$ cat src/rtl/voice_allocator.sv
// voice_allocator
//   Buffers note requests from the song reader in a small FIFO and hands each
//   one to a free note player, scanning round-robin from the voice after the
//   last one loaded. Tracks which voices are sounding and reports the active
//   count plus the mixer attenuation shift.
//
// Optional feature: define VOICE_STEAL_EN to let a full FIFO with no free voice
//   reload voice rr_ptr instead of stalling the song reader.
//
// Ports
//   i_clk, i_reset_n         clock, asynchronous active-low reset
//   i_play                   1 = dispatch enabled; FIFO accepts regardless
//   i_req_valid/o_req_ready  request handshake; i_req_note, i_req_duration payload
//   i_voice_done             done_with_note from each player (bit i = voice i)
//   o_load_voice             one-hot single-cycle load strobe
//   o_load_note/_duration    payload for the strobed voice
//   o_busy_mask              voices currently allocated
//   o_active_count           popcount of o_busy_mask
//   o_mix_shift              0 (<=1 active), 1 (2 active), 2 (>=3 active)
//   o_fifo_level             occupied FIFO entries
module voice_allocator #(
  parameter int unsigned NUM_VOICES = 3,
  parameter int unsigned FIFO_DEPTH = 4
) (
  input  logic                              i_clk,
  input  logic                              i_reset_n,
  input  logic                              i_play,
  input  logic                              i_req_valid,
  input  logic [5:0]                        i_req_note,
  input  logic [5:0]                        i_req_duration,
  output logic                              o_req_ready,
  input  logic [NUM_VOICES-1:0]             i_voice_done,
  output logic [NUM_VOICES-1:0]             o_load_voice,
  output logic [5:0]                        o_load_note,
  output logic [5:0]                        o_load_duration,
  output logic [NUM_VOICES-1:0]             o_busy_mask,
  output logic [$clog2(NUM_VOICES+1)-1:0]   o_active_count,
  output logic [1:0]                        o_mix_shift,
  output logic [$clog2(FIFO_DEPTH+1)-1:0]   o_fifo_level
);

  localparam int unsigned PtrW = (FIFO_DEPTH > 1) ? $clog2(FIFO_DEPTH) : 1;
  localparam int unsigned LvlW = $clog2(FIFO_DEPTH + 1);
  localparam int unsigned RrW  = (NUM_VOICES > 1) ? $clog2(NUM_VOICES) : 1;
  localparam int unsigned CntW = $clog2(NUM_VOICES + 1);

  // State
  logic [11:0]           r_mem [FIFO_DEPTH];
  logic [PtrW-1:0]       r_wr_ptr;
  logic [PtrW-1:0]       r_rd_ptr;
  logic [LvlW-1:0]       r_level;
  logic [RrW-1:0]        r_rr_ptr;
  logic [NUM_VOICES-1:0] r_busy_mask;
  logic [NUM_VOICES-1:0] r_voice_done_q;
  logic [NUM_VOICES-1:0] r_load_voice;
  logic [5:0]            r_load_note;
  logic [5:0]            r_load_duration;
  logic [CntW-1:0]       r_active_count;
  logic [1:0]            r_mix_shift;

  // Combinational
  logic                  w_full;
  logic                  w_empty;
  logic [NUM_VOICES-1:0] w_free;
  logic                  w_sel_found;
  logic [RrW-1:0]        w_sel_idx;
  logic [RrW-1:0]        w_cand;
  logic                  w_dispatch;
  logic                  w_steal;
  logic                  w_pop;
  logic                  w_push;
  logic [RrW-1:0]        w_target;
  logic [RrW-1:0]        w_rr_next;
  logic [NUM_VOICES-1:0] w_load_onehot;
  logic [NUM_VOICES-1:0] w_done_rise;
  logic [NUM_VOICES-1:0] w_busy_d;
  logic [CntW-1:0]       w_count_d;
  logic [1:0]            w_shift_d;
  logic [LvlW-1:0]       w_level_d;
  logic [11:0]           w_head;

  assign w_full  = (r_level == LvlW'(FIFO_DEPTH));
  assign w_empty = (r_level == '0);
  assign w_free  = ~r_busy_mask;
  assign w_head  = r_mem[r_rd_ptr];

  // First free voice scanning rr_ptr, rr_ptr+1, ... modulo NUM_VOICES.
  always_comb begin
    w_sel_found = 1'b0;
    w_sel_idx   = r_rr_ptr;
    w_cand      = r_rr_ptr;
    for (int unsigned k = 0; k < NUM_VOICES; k++) begin
      w_cand = RrW'((32'(r_rr_ptr) + k) % NUM_VOICES);
      if (!w_sel_found && w_free[w_cand]) begin
        w_sel_found = 1'b1;
        w_sel_idx   = w_cand;
      end
    end
  end

  assign w_dispatch = i_play & ~w_empty & w_sel_found;

`ifdef VOICE_STEAL_EN
  // Full FIFO, nothing free: reload the oldest round-robin slot rather than stall.
  assign w_steal = i_play & w_full & ~w_sel_found;
`else
  assign w_steal = 1'b0;
`endif

  assign w_pop       = w_dispatch | w_steal;
  assign w_target    = w_dispatch ? w_sel_idx : r_rr_ptr;
  assign w_rr_next   = RrW'((32'(w_target) + 32'd1) % NUM_VOICES);
  assign o_req_ready = ~w_full | w_pop;
  assign w_push      = i_req_valid & o_req_ready;

  always_comb begin
    w_load_onehot = '0;
    for (int unsigned i = 0; i < NUM_VOICES; i++) begin
      w_load_onehot[i] = w_pop && (w_target == RrW'(i));
    end
  end

  // Only a rising done edge frees a voice: a player's done flag may still be
  // high from its previous note for a cycle or two after a new load.
  assign w_done_rise = i_voice_done & ~r_voice_done_q;
  assign w_busy_d    = (r_busy_mask & ~w_done_rise) | w_load_onehot;

  always_comb begin
    w_count_d = '0;
    for (int unsigned i = 0; i < NUM_VOICES; i++) begin
      w_count_d = w_count_d + CntW'(w_busy_d[i]);
    end
    if (w_count_d <= CntW'(1)) begin
      w_shift_d = 2'd0;
    end else if (w_count_d == CntW'(2)) begin
      w_shift_d = 2'd1;
    end else begin
      w_shift_d = 2'd2;
    end
  end

  always_comb begin
    w_level_d = r_level;
    if (w_push && !w_pop) begin
      w_level_d = r_level + LvlW'(1);
    end else if (w_pop && !w_push) begin
      w_level_d = r_level - LvlW'(1);
    end
  end

  // Storage carries no reset; occupancy is governed by the pointers and level.
  always_ff @(posedge i_clk) begin
    if (w_push) begin
      r_mem[r_wr_ptr] <= {i_req_note, i_req_duration};
    end
  end

  always_ff @(posedge i_clk or negedge i_reset_n) begin
    if (!i_reset_n) begin
      r_wr_ptr        <= '0;
      r_rd_ptr        <= '0;
      r_level         <= '0;
      r_rr_ptr        <= '0;
      r_busy_mask     <= '0;
      r_voice_done_q  <= '0;
      r_load_voice    <= '0;
      r_load_note     <= '0;
      r_load_duration <= '0;
      r_active_count  <= '0;
      r_mix_shift     <= '0;
    end else begin
      r_level        <= w_level_d;
      r_busy_mask    <= w_busy_d;
      r_voice_done_q <= i_voice_done;
      r_load_voice   <= w_load_onehot;
      r_active_count <= w_count_d;
      r_mix_shift    <= w_shift_d;
      if (w_push) begin
        r_wr_ptr <= r_wr_ptr + PtrW'(1);
      end
      if (w_pop) begin
        r_rd_ptr        <= r_rd_ptr + PtrW'(1);
        r_rr_ptr        <= w_rr_next;
        r_load_note     <= w_head[11:6];
        r_load_duration <= w_head[5:0];
      end
    end
  end

  assign o_load_voice    = r_load_voice;
  assign o_load_note     = r_load_note;
  assign o_load_duration = r_load_duration;
  assign o_busy_mask     = r_busy_mask;
  assign o_active_count  = r_active_count;
  assign o_mix_shift     = r_mix_shift;
  assign o_fifo_level    = r_level;

endmodule

$ cat config.mk
export PLATFORM = ihp-sg13g2
export DESIGN_NAME = voice_allocator
export DESIGN_NICKNAME = d
export VERILOG_FILES = /design/src/rtl/voice_allocator.sv
export SDC_FILE = /design/constraint.sdc
export NUM_CORES = 1
export LEC_CHECK = 0
export ABC_CLOCK_PERIOD_IN_PS = 3000
export BUFFER_PORTS_ARGS = -buffer_cell sg13g2_buf_2
export CAP_MARGIN = 0
export CORE_MARGIN = 35
export CORE_UTILIZATION = 48
export CTS_CLUSTER_DIAMETER = 150
export CTS_CLUSTER_SIZE = 5
export DETAILED_ROUTE_END_ITERATION = 10
export PLACE_DENSITY_LB_ADDON = 0.15
export SLEW_MARGIN = 10
export SYNTH_ARGS = -nofsm -noshare
export SYNTH_HDL_FRONTEND = slang
export SYNTH_SLANG_ARGS = --single-unit
$ cat constraint.sdc
create_clock -name i_clk -period 3 [get_ports i_clk]
set_clock_uncertainty 0.1 [all_clocks]
set_input_delay 0.45 -clock i_clk [delete_from_list [all_inputs] [get_ports i_clk]]
set_output_delay 0.45 -clock i_clk [all_outputs]
set_load 0.1 [all_outputs]
==> results of run 1 <==
worst register-to-register path, delay by kind of cell (launching register included):
family | cells | stage delay, ns
flip-flops | 1 | 0.20
multiplexers | 1 | 0.22
AND/OR/NAND/NOR | 5 | 0.81
buffers and inverters | 1 | 0.26
cell type report:
| type | count | area share (%) |
|---|---|---|
| Clock inverter | 14 | 0.9995 |
| Timing Repair Buffer | 60 | 6.759 |
| Clock buffer | 17 | 5.140 |
| Multi-Input combinational cell | 141 | 29.63 |
| Inverter | 3 | 0.2142 |
| Sequential cell | 82 | 52.69 |
| Tie cell | 48 | 4.569 |
sequential cells by signal, indices dropped and copies added, names as in the netlist:
signal	cells
o_active_count	2
r_mem	48
o_busy_mask	3
r_rr_ptr	2
r_voice_done_q	3
r_rd_ptr	2
r_wr_ptr	2
o_mix_shift	2
o_load_duration	6
o_fifo_level	3
o_load_voice	3
o_load_note	6
placed cells by master, fill, tap and decap left out:
cell	synthesis	routed
sg13g2_tiehi	1	48
sg13g2_buf_4	1	1
sg13g2_dfrbpq_1	82	82
sg13g2_or3_1	1	1
sg13g2_nand4_1	1	1
sg13g2_xnor2_1	6	6
sg13g2_a21o_1	4	4
sg13g2_buf_8	4	16
sg13g2_nor3_1	1	1
sg13g2_nand3b_1	1	1
sg13g2_xor2_1	1	1
sg13g2_nor2b_1	3	3
sg13g2_mux4_1	12	12
sg13g2_mux2_1	61	61
sg13g2_nand2b_1	5	5
sg13g2_o21ai_1	4	4
sg13g2_a21oi_1	9	9
sg13g2_nand2_1	3	3
sg13g2_nor2_1	7	7
sg13g2_nand2_2	1	1
sg13g2_nor3_2	2	2
sg13g2_buf_2	3	44
sg13g2_buf_1	3	16
sg13g2_and2_1	2	2
sg13g2_and3_1	1	1
sg13g2_inv_1	3	17
sg13g2_nand3_1	10	10
sg13g2_and4_1	1	1
sg13g2_a22oi_1	3	3
sg13g2_or2_2	1	1
sg13g2_nor2_2	1	1
worst max-delay path by stage:
| stage | endpoint | slack [ns] | depth (start not counted) |
|---|---|---|---|
| 2_1_floorplan | r_mem[3][10] | 0.49 | 8 |
| 3_3_place_gp | r_mem[2][7] | 1.15 | 7 |
| 3_5_place_dp | r_mem[2][6] | 1.14 | 7 |
| 4_1_cts | o_req_ready | 1.16 | 4 |
| 5_1_grt | o_req_ready | 1.07 | 4 |
| 6_report | o_req_ready | 1.17 | 4 |
kinds of logic (layout without fill, tap and decap cells):
family / Yosys count / in the layout / synth area share, %
AO/OA/AOI/OAI: 20 / 20 / 3.117
AND/OR/NAND/NOR: 41 / 41 / 6.069
multiplexers: 73 / 73 / 24.22
flip-flops: 82 / 82 / 62.21
XOR/XNOR: 7 / 7 / 1.574
other: 1 / 48 / 0.1124
buffers and inverters: 14 / 94 / 2.697
stage by stage:
step	std cells	worst slack, ns
after global placement	334	1.155
after floorplan	285	0.4946
after global routing	365	1.073
after detailed placement	334	1.139
after CTS	365	1.157
final	365	1.175
power by group:
part	internal (mW)	switching (mW)	total [mW]
sequential	2.21	0.214	2.42
combinational	0.683	0.903	1.59
clock	0.416	0.294	0.711
total	3.31	1.41	4.72
layer usage:
metal	GRT usage [%]	vias up
Metal1	-	1134
Metal2	9.905	950
Metal3	7.632	26
Metal4	0	0
Metal5	0	-
==> metrics.csv, run 1 <==
metric,value,unit
floorplan.io_pins,45,
worst_ep_arrival_time,1.28,ns
route.metal3.wl,5124,um
reported_leakage_power,367.7,nW
failed_checks,fanout limit,
achievable_freq,0.5478,GHz
endpoint_kind,primary output,
clkTransAtPathRegs,0.03,ns
synthDominantCellAreaShare,62.21,%
critical_path_class,reg -> out,
number_of_buffers_added_by_the_clock_tree_synthesis_step,17,
worstSetupStartpointType,flop,
cts_tree,built,
grt_overflow_total,0,
detail_route.wirelength,10530,um
routed-via-count,2110,
cts_max_path_buffers,2,
dieArea,34590,um2
fin_crit_sh,60.85,%
postCtsHoldBufs,0,
tightestPinTransition,0.4286,ns
grt_setup_unrepaired,false,
synthMostInstantiatedCell,sg13g2_dfrbpq_1,
wirelength_metal2,5311,um
slowest_delay,0.25,ns
worst_r2r_path_depth,7,
design.final.nets,372,
cp-startpoint,o_busy_mask[2],
cts_post_setup_buffers_inserted,0,
h-tree-depth,4,
timing_hold_violations_final,0,
outcome,"complete, but fails checks",
via_count_of_the_first_global_routing_pass,2328,
gr-usage-all-layers,4.332,%
multi_input_area,2259,um2
pins_over_their_fanout_limit,1,
synthFlopType,sg13g2_dfrbpq_1,
final_weighted_congestion_in_routability_driven_placement,0.4998,
cap_viol_max_count,0,
synth.yosys.warnings,1,
metal4_length,90,um
drc,0,
first_pass_iters,4,
synth_area_leader_cell,sg13g2_dfrbpq_1,
report.final.slew_viol_count,0,
syn_area,6457,um2
cp_data_required_time,2.45,ns
syn_area_per_cell,27.13,um2
syn2layout_area_growth,18.07,%
p_total,4.719,mW
cpLargestDelayFamily,simple AND/OR/NAND/NOR gates,
final_cell_area,7624,um2
vdd.ir_drop.worst,5.844,mV
hpwl,7798,um
detail_route.iter0.violations,70,
cts.root.buffer_cell,sg13g2_buf_4,
min-delay-path-class,in -> reg,
tapcell.inserted,0,
synthesis.instances,238,
effective_utilization_at_floorplan,50.92,%
grt_pass1_wl,16190,um
drive_above_1_share,18.08,%
synth.lib_cells_used.distinct,31,
synth_seq_cells,82,
finalSetupTns,0,ns
io_buffer_count,44,
critical_path.cell_chain,nand3_1 -> nand2_2 -> nand3_1 -> buf_2,
worstPathBufferInverterCount,1,
placed_cell_area,7156,um2
critical-path-top-cell-by-count,sg13g2_nand3_1,
yosysSeqAreaShare,62.21,%
nFillCells,618,
r2r-start,o_busy_mask[2],
antenna_found_initial,0,
timing.rr.end,r_mem[3][8],
pin_count_of_the_biggest_net_entering_global_routing,17,
hold-path-cell-count,1,
setup_viol,0,
post_drt_wl_per_cell,28.84,um
die_height,186.0,um
source_of_the_worst_hold_timing_path,i_voice_done[0],
regArea,4017,um2
floorplan.core_area,12680,um2
post-route-util,60.12,%
detail-route-antenna-nets,0,
n_antenna_cell,0,
clkSinkCount,82,
route.detailed.vias_per_inst,5.781,
fin_crit,1.825,ns
cts_resized,0,
placementRows,29,
r2r_slack,1.29,ns
crit_fanout,5,
synth_area_leaders,"sg13g2_dfrbpq_1 (62%), sg13g2_mux2_1 (17%), sg13g2_mux4_1 (7.1%), sg13g2_buf_8 (1.5%), sg13g2_nand3_1 (1.4%)",
timing.slew.headroom,82.91,%
synth.top_cells.by_count,"sg13g2_dfrbpq_1 (82), sg13g2_mux2_1 (61), sg13g2_mux4_1 (12)",
clk_latency,0.34,ns
slowest_stage_cell_on_the_critical_path,sg13g2_buf_2,
timing.hold.ws,0.1045,ns
top_layer_reached_by_signal_wires,Metal4,
die_w,186.0,um
power_density,619.0,nW/um2
hold-path-endpoint,r_voice_done_q[0],
Power figures use the tool's default switching activity.
==> run 2: changes to the inputs <==
--- a/config.mk
+++ b/config.mk
@@ -5,7 +5,7 @@
 export SDC_FILE = /design/constraint.sdc
 export NUM_CORES = 1
 export LEC_CHECK = 0
-export ABC_CLOCK_PERIOD_IN_PS = 3000
+export ABC_CLOCK_PERIOD_IN_PS = 1490
 export BUFFER_PORTS_ARGS = -buffer_cell sg13g2_buf_2
 export CAP_MARGIN = 0
 export CORE_MARGIN = 35
==> constraint.sdc (replaced) <==
create_clock -name i_clk -period 1.49 [get_ports i_clk]
set_clock_uncertainty 0.1 [all_clocks]
set_input_delay 0.2235 -clock i_clk [delete_from_list [all_inputs] [get_ports i_clk]]
set_output_delay 0.2235 -clock i_clk [all_outputs]
set_load 0.1 [all_outputs]
==> run 2 against run 1 <==
  * The run still ends with fanout limit unresolved
  * Via count increased by 3.1%
  * Final area rose by 5.4%
  * Combinational power is 110% higher
  * Total power grew 100%
  * Cell count rose by 8.2%
  * Flip-flop and latch count unchanged
  * Largest cell class unchanged
==> metrics.csv, run 2 (synthesis gave the netlist of run 1 again) <==
metric,value,unit,change
tightestPinTransition,0.2924,ns,-0.1362 ns
detail_route.iter0.violations,99,,+41%
die_w,186.0,um,unchanged
effective_utilization_at_floorplan,50.92,%,unchanged
largest_register_ffs,48,,unchanged
fin_crit_sh,93.44,%,
multi_input_area,2264,um2,+0.24%
cts_max_path_buffers,2,,unchanged
gr-usage-all-layers,4.247,%,-0.085 points
nFillCells,595,,-3.7%
achievable_freq,0.7182,GHz,
clkTransAtPathRegs,0.04,ns,about the same
placed_cell_area,7278,um2,+1.7%
cpLargestDelayFamily,buffers and inverters,,
report.final.slew_viol_count,0,,unchanged
clk_latency,0.33,ns,about the same
grt_overflow_total,0,,unchanged
critical_path_class,reg -> reg,,
n_antenna_cell,0,,unchanged
pin_count_of_the_biggest_net_entering_global_routing,17,,unchanged
timing.rr.end,o_fifo_level[0],,
clkSinkCount,82,,unchanged
route.detailed.vias_per_inst,5.509,,-4.7%
critical_path.cell_chain,nand3_1 -> buf_1 -> nand3_1 -> buf_1 -> buf_1 -> nand3_1 -> o21ai_1 -> xor2_1,,
floorplan.io_pins,45,,unchanged
cts.root.buffer_cell,sg13g2_buf_4,,
slowest_delay,0.20,ns,-0.05 ns
io_buffer_count,44,,unchanged
regArea,4026,um2,+0.23%
source_of_the_worst_hold_timing_path,i_req_valid,,
design.final.nets,402,,+8.1%
hold-path-endpoint,r_wr_ptr[1],,
fin_crit,1.392,ns,
slowest_stage_cell_on_the_critical_path,sg13g2_dfrbpq_2,,
cts_tree,built,,
timing.hold.ws,0.04129,ns,-0.06326 ns
timing_hold_violations_final,0,,unchanged
outcome,"complete, but fails checks",,
power_density,1196,nW/um2,+93%
reported_leakage_power,348.9,nW,-5.1%
vdd.ir_drop.worst,18.48,mV,+220%
detail-route-antenna-nets,0,,unchanged
final_common_cell,sg13g2_dfrbpq_1,,
via_count_of_the_first_global_routing_pass,2321,,-0.30%
registers.top_by_ff_count,r_mem,,
cap_viol_max_count,0,,unchanged
endpoint_kind,flop,,
floorplan.core_area,12680,um2,unchanged
routed-via-count,2176,,+3.1%
number_of_buffers_added_by_the_clock_tree_synthesis_step,17,,unchanged
worst_ep_arrival_time,1.51,ns,+0.23 ns
detail_route.wirelength,10670,um,+1.4%
cp_data_required_time,1.60,ns,-0.85 ns
tapcell.inserted,0,,unchanged
hpwl,8007,um,+2.7%
h-tree-depth,4,,unchanged
dieArea,34590,um2,unchanged
final_cell_area,8040,um2,+5.4%
drc,0,,unchanged
min-delay-path-class,in -> reg,,
crit_fanout,5,,unchanged
worstSetupStartpointType,flop,,
grt_pass1_wl,16110,um,-0.49%
antenna_found_initial,0,,unchanged
timing.slew.headroom,88.34,%,+5.4 points
die_height,186.0,um,unchanged
leading_cell_types_in_the_layout_fill_and_taps_excluded,"sg13g2_dfrbpq_1 (77), sg13g2_mux2_1 (61), sg13g2_buf_2 (48), sg13g2_tiehi (48), sg13g2_buf_1 (23)",,
syn2layout_area_growth,24.50,%,
first_pass_iters,5,,+1
final_weighted_congestion_in_routability_driven_placement,0.5034,,+0.72%
post_drt_wl_per_cell,27.02,um,-6.3%
worst_r2r_path_depth,8,,+1
r2r_slack,0.1,ns,-1.19 ns
worstPathBufferInverterCount,3,,+2
r2r-start,o_busy_mask[2],,
drive_above_1_share,20.00,%,+1.9 points
pins_over_their_fanout_limit,1,,unchanged
placementRows,29,,unchanged
hold-path-cell-count,3,,+2
setup_viol,0,,unchanged
failed_checks,fanout limit,,
grt_setup_unrepaired,false,,
run 2: cell count changes in the layout (fill, tap and decap cells not counted), sizes merged:
cell,delta
buf,+14
dlygate4sd3,+16
run 2: cell type report:
class,instances,area share (%)
multi-input cells,141,28.17
repair buffers,90,11.40
clock inverters,14,0.9479
inverters,3,0.2031
flip-flops and latches,82,50.08
clock buffers,17,4.875
tie cells,48,4.333
run 2: per-layer routing:
layer / wire length (um) / up-vias / GRT usage, %
Metal1: - / 1198 / -
Metal2: 5487 / 962 / 9.752
Metal3: 5131 / 14 / 7.450
Metal4: 51 / 2 / 0
Metal5: 4 / - / 0
run 2: timing repair:
item / CTS / global route
hold endpoints to repair: 31 / 5
hold buffers: 14 / 2
gates resized for setup: 1 / 1
setup buffers: 0 / 3
pin swaps: 0 / 1
setup endpoints to repair: 1 / 11
gates cloned: 0 / 0
run 2: worst min-delay path, delay by kind of cell:
kind | cells | cell delay [ns]
AND/OR/NAND/NOR | 1 | 0.08
buffers and inverters | 1 | 0.07
XOR/XNOR | 1 | 0.07
run 2: report_power, final:
part,switching (mW),internal (mW)
Sequential,0.427,4.46
Combinational,1.85,1.45
Clock,0.585,0.837
Total,2.86,6.75
run 2: through the flow:
| stage | TNS, ns | std cells | util (%) | total power [mW] | setup WS (ns) |
|---|---|---|---|---|---|
| 2_1_floorplan | -36.78 | 285 | - | 7.534 | -0.7887 |
| 3_3_place_gp | 0 | 345 | 57.39 | 8.184 | 0.1174 |
| 3_5_place_dp | 0 | 345 | 57.39 | 8.233 | 0.08752 |
| 4_1_cts | 0 | 390 | 62.93 | 9.689 | 0.02826 |
| 5_1_grt | 0 | 395 | 63.40 | 10.01 | 0.0008812 |
| 6_report | 0 | 395 | 63.40 | 9.612 | 0.09768 |
run 2: worst max path at each step:
| stage | from | to | cells past startpoint |
|---|---|---|---|
| 6_report | o_busy_mask[2] | o_fifo_level[0] | 8 |
| 5_1_grt | o_busy_mask[2] | r_mem[2][3] | 8 |
| 4_1_cts | o_busy_mask[2] | o_req_ready | 4 |
| 3_5_place_dp | o_busy_mask[2] | r_mem[3][7] | 7 |
| 3_3_place_gp | o_busy_mask[2] | o_fifo_level[0] | 8 |
| 2_1_floorplan | o_busy_mask[2] | r_mem[3][10] | 8 |
==> run 3: changes to the inputs <==
--- a/config.mk
+++ b/config.mk
@@ -13,6 +13,8 @@
 export CTS_CLUSTER_DIAMETER = 150
 export CTS_CLUSTER_SIZE = 5
 export DETAILED_ROUTE_END_ITERATION = 10
+export GPL_TIMING_DRIVEN = 0
+export HOLD_SLACK_MARGIN = 0.08
 export PLACE_DENSITY_LB_ADDON = 0.15
 export SLEW_MARGIN = 10
 export SYNTH_ARGS = -nofsm -noshare
==> constraint.sdc (replaced) <==
create_clock -name i_clk -period 1.49 [get_ports i_clk]
set_clock_uncertainty 0.1 [all_clocks]
set_input_delay 0.149 -clock i_clk [delete_from_list [all_inputs] [get_ports i_clk]]
set_output_delay 0.149 -clock i_clk [all_outputs]
set_load 0.1 [all_outputs]
==> run 3 against run 2 <==
  * The flow still finishes with violations (fanout limit)
  * Setup slack got worse by 0.054 ns
  * Cell count grew 6.8%
  * Count of clock-buffer cells in the layout unchanged
  * Global-route usage grew 0.34 points
  * Largest power group unchanged
  * Register-to-register slack got worse by 0.05 ns
  * Routed wire length up 9.5%
  * Clock power is essentially flat
  * Highest routed layer is now Metal4
==> metrics.csv, run 3 (synthesis gave the netlist of run 1 again) <==
metric,value,unit,change
outcome,"complete, but fails checks",,
failed_checks,fanout limit,,
leading_cell_types_in_the_layout_fill_and_taps_excluded,"sg13g2_dfrbpq_1 (77), sg13g2_mux2_1 (61), sg13g2_buf_2 (48), sg13g2_tiehi (48), sg13g2_buf_1 (38)",,
critical_path_class,reg -> out,,
largest_register_ffs,48,,unchanged
internal-power,6.988,mW,+3.6%
grt_setup_unrepaired,true,,
drive_above_1_share,21.33,%,+1.3 points
cts_tree,built,,
fin_crit_sh,97.07,%,+3.6 points
endpoint_kind,primary output,,
n_antenna_cell,0,,unchanged
floorplan.core_area,12680,um2,unchanged
clk_latency,0.33,ns,about the same
cap_viol_max_count,0,,unchanged
final_common_cell,sg13g2_dfrbpq_1,,
drc,0,,unchanged
switchingPower,2.976,mW,+3.9%
floorplan.io_pins,45,,unchanged
cp_data_required_time,1.24,ns,-0.36 ns
worst_ep_arrival_time,1.20,ns,-0.31 ns
nFillCells,569,,-4.4%
cts.root.buffer_cell,sg13g2_buf_4,,
power.share.combinational,36.9,%,+2.5 points
detail-route-antenna-nets,0,,unchanged
design.final.nets,429,,+6.7%
post-route-util,66.76,%,+3.4 points
detail_route.wirelength,11690,um,+9.5%
critical-path-top-cell-by-count,sg13g2_nand3_1,,
reported_leakage_power,331.8,nW,-4.9%
slowest_delay,0.20,ns,about the same
io_buffer_count,43,,-2.3%
tightestPinTransition,0.2693,ns,-0.02311 ns
placed_cell_area,7330,um2,+0.72%
post_drt_wl_per_cell,27.70,um,+2.5%
fin_crit,1.446,ns,+0.05396 ns
number_of_buffers_added_by_the_clock_tree_synthesis_step,17,,unchanged
achievable_freq,0.6914,GHz,-3.7%
worstSetupStartpointType,flop,,
final_weighted_congestion_in_routability_driven_placement,0.5035,,about the same
slowest_stage_cell_on_the_critical_path,sg13g2_dfrbpq_2,,
timing.slew.headroom,89.26,%,+0.92 points
h-tree-depth,4,,unchanged
clockPowerShare,14.3,%,-0.5 points
grt_overflow_total,0,,unchanged
clkTransAtPathRegs,0.04,ns,about the same
setup_viol,0,,unchanged
vdd.ir_drop.worst,8.894,mV,-52%
grt_pass1_wl,17570,um,+9.0%
min-delay-path-class,in -> async,,
cts_max_path_buffers,2,,unchanged
hpwl,8106,um,+1.2%
pins_over_their_fanout_limit,1,,unchanged
report.final.slew_viol_count,0,,unchanged
crit_fanout,8,,+3
clkSinkCount,82,,unchanged
via_count_of_the_first_global_routing_pass,2566,,+11%
dieArea,34590,um2,unchanged
gr-usage-all-layers,4.584,%,+0.34 points
first_pass_iters,4,,-1
effective_utilization_at_floorplan,50.92,%,unchanged
routed-via-count,2318,,+6.5%
registers.top_by_ff_count,r_mem,,
antenna_found_initial,0,,unchanged
syn2layout_area_growth,31.10,%,
tapcell.inserted,0,,unchanged
critical_path.cell_chain,buf_8 -> nand3_1 -> nand2_2 -> nand3_1 -> buf_2 -> buf_16,,
route.detailed.vias_per_inst,5.493,,-0.29%
timing_hold_violations_final,0,,unchanged
placementRows,29,,unchanged
die_height,186.0,um,unchanged
die_w,186.0,um,unchanged
seqPwrFrac,48.8,%,-2.0 points
power_density,1177,nW/um2,-1.6%
swShare,29.86,%,+0.074 points
pin_count_of_the_biggest_net_entering_global_routing,17,,unchanged
detail_route.iter0.violations,62,,-37%
final_cell_area,8466,um2,+5.3%
-- run 3: cell types whose count changed in the layout (fill, tap and decap cells not counted), sizes merged --
cell	previous run	this run
dlygate4sd3	16	17
buf	91	117
-- run 3: path summary, 6_finish.rpt --
path / from / to / slack, ns / cells past startpoint
worst max-delay path: o_busy_mask[0] / o_req_ready / 0.04 / 6
max in group asynchronous: i_reset_n / o_mix_shift[1] / 0.66 / 4
worst max register to register: o_busy_mask[0] / r_mem[3][5] / 0.05 / 10
min in group i_clk: i_voice_done[2] / r_voice_done_q[2] / 0.19 / 2
worst min-delay path: i_reset_n / o_load_note[4] / 0.08 / 2
worst min register to register: o_fifo_level[0] / o_fifo_level[0] / 0.21 / 1
-- run 3: cell type report --
| type | count | area (um2) | area share [%] |
|---|---|---|---|
| buffer | 10 | 143.3 | 1.693 |
| clock buffer | 17 | 391.9 | 4.629 |
| clock inverter | 14 | 76.20 | 0.9001 |
| inverter | 3 | 16.33 | 0.1929 |
| multi-input combinational | 141 | 2263 | 26.73 |
| sequential | 82 | 4026 | 47.56 |
| tie | 48 | 348.4 | 4.115 |
| timing repair buffer | 107 | 1201 | 14.19 |
-- run 3: timing repair --
| action | 4_1_cts | 5_1_grt |
|---|---|---|
| hold endpoints to repair | 58 | 5 |
| setup buffers | 21 | 13 |
| pin swaps | 6 | 5 |
| hold buffers | 15 | 2 |
| setup endpoints to repair | 69 | 51 |
| resized for setup | 27 | 5 |
-- run 3: critical path: cells and delay by family, from the launching register on --
kind                   cells  cell delay, ns
and+or+nand+nor            3            0.34
buffers and inverters      3            0.33
DFF                        1            0.20
-- run 3: through the flow --
step	power, mW	std cells	TNS, ns	worst slack, ns	hold WS [ns]
detailed placement	8.306	345	-20.20	-0.5154	0.1475
finish	9.964	422	0	0.04372	0.07628
global route	10.39	422	-0.6455	-0.05017	0.08820
floorplan	7.534	285	-36.71	-0.7887	0.08123
global placement	8.178	328	-0.0009459	-0.0008317	0.1473
CTS	9.950	412	-0.001966	-0.001966	-0.07936
-- run 3: per-layer routing --
| metal | share of wire, % | global-route usage, % | wire length, um | up-vias |
|---|---|---|---|---|
| Metal4 | 0.81 | 0 | 95 | 0 |
| Metal3 | 47 | 8.149 | 5515 | 22 |
| Metal5 | 0 | 0 | 0 | - |
| Metal1 | - | - | - | 1251 |
| Metal2 | 52 | 10.39 | 6078 | 1045 |
-- run 3: power groups by stage --
stage | combinational [mW] | clock [mW] | sequential, mW
5_1_grt | 3.90 | 1.55 | 4.94
3_5_place_dp | 3.42 | 0 | 4.88
3_3_place_gp | 3.29 | 0 | 4.88
6_report | 3.68 | 1.43 | 4.86
2_1_floorplan | 1.71 | 0 | 5.83
4_1_cts | 3.64 | 1.45 | 4.86
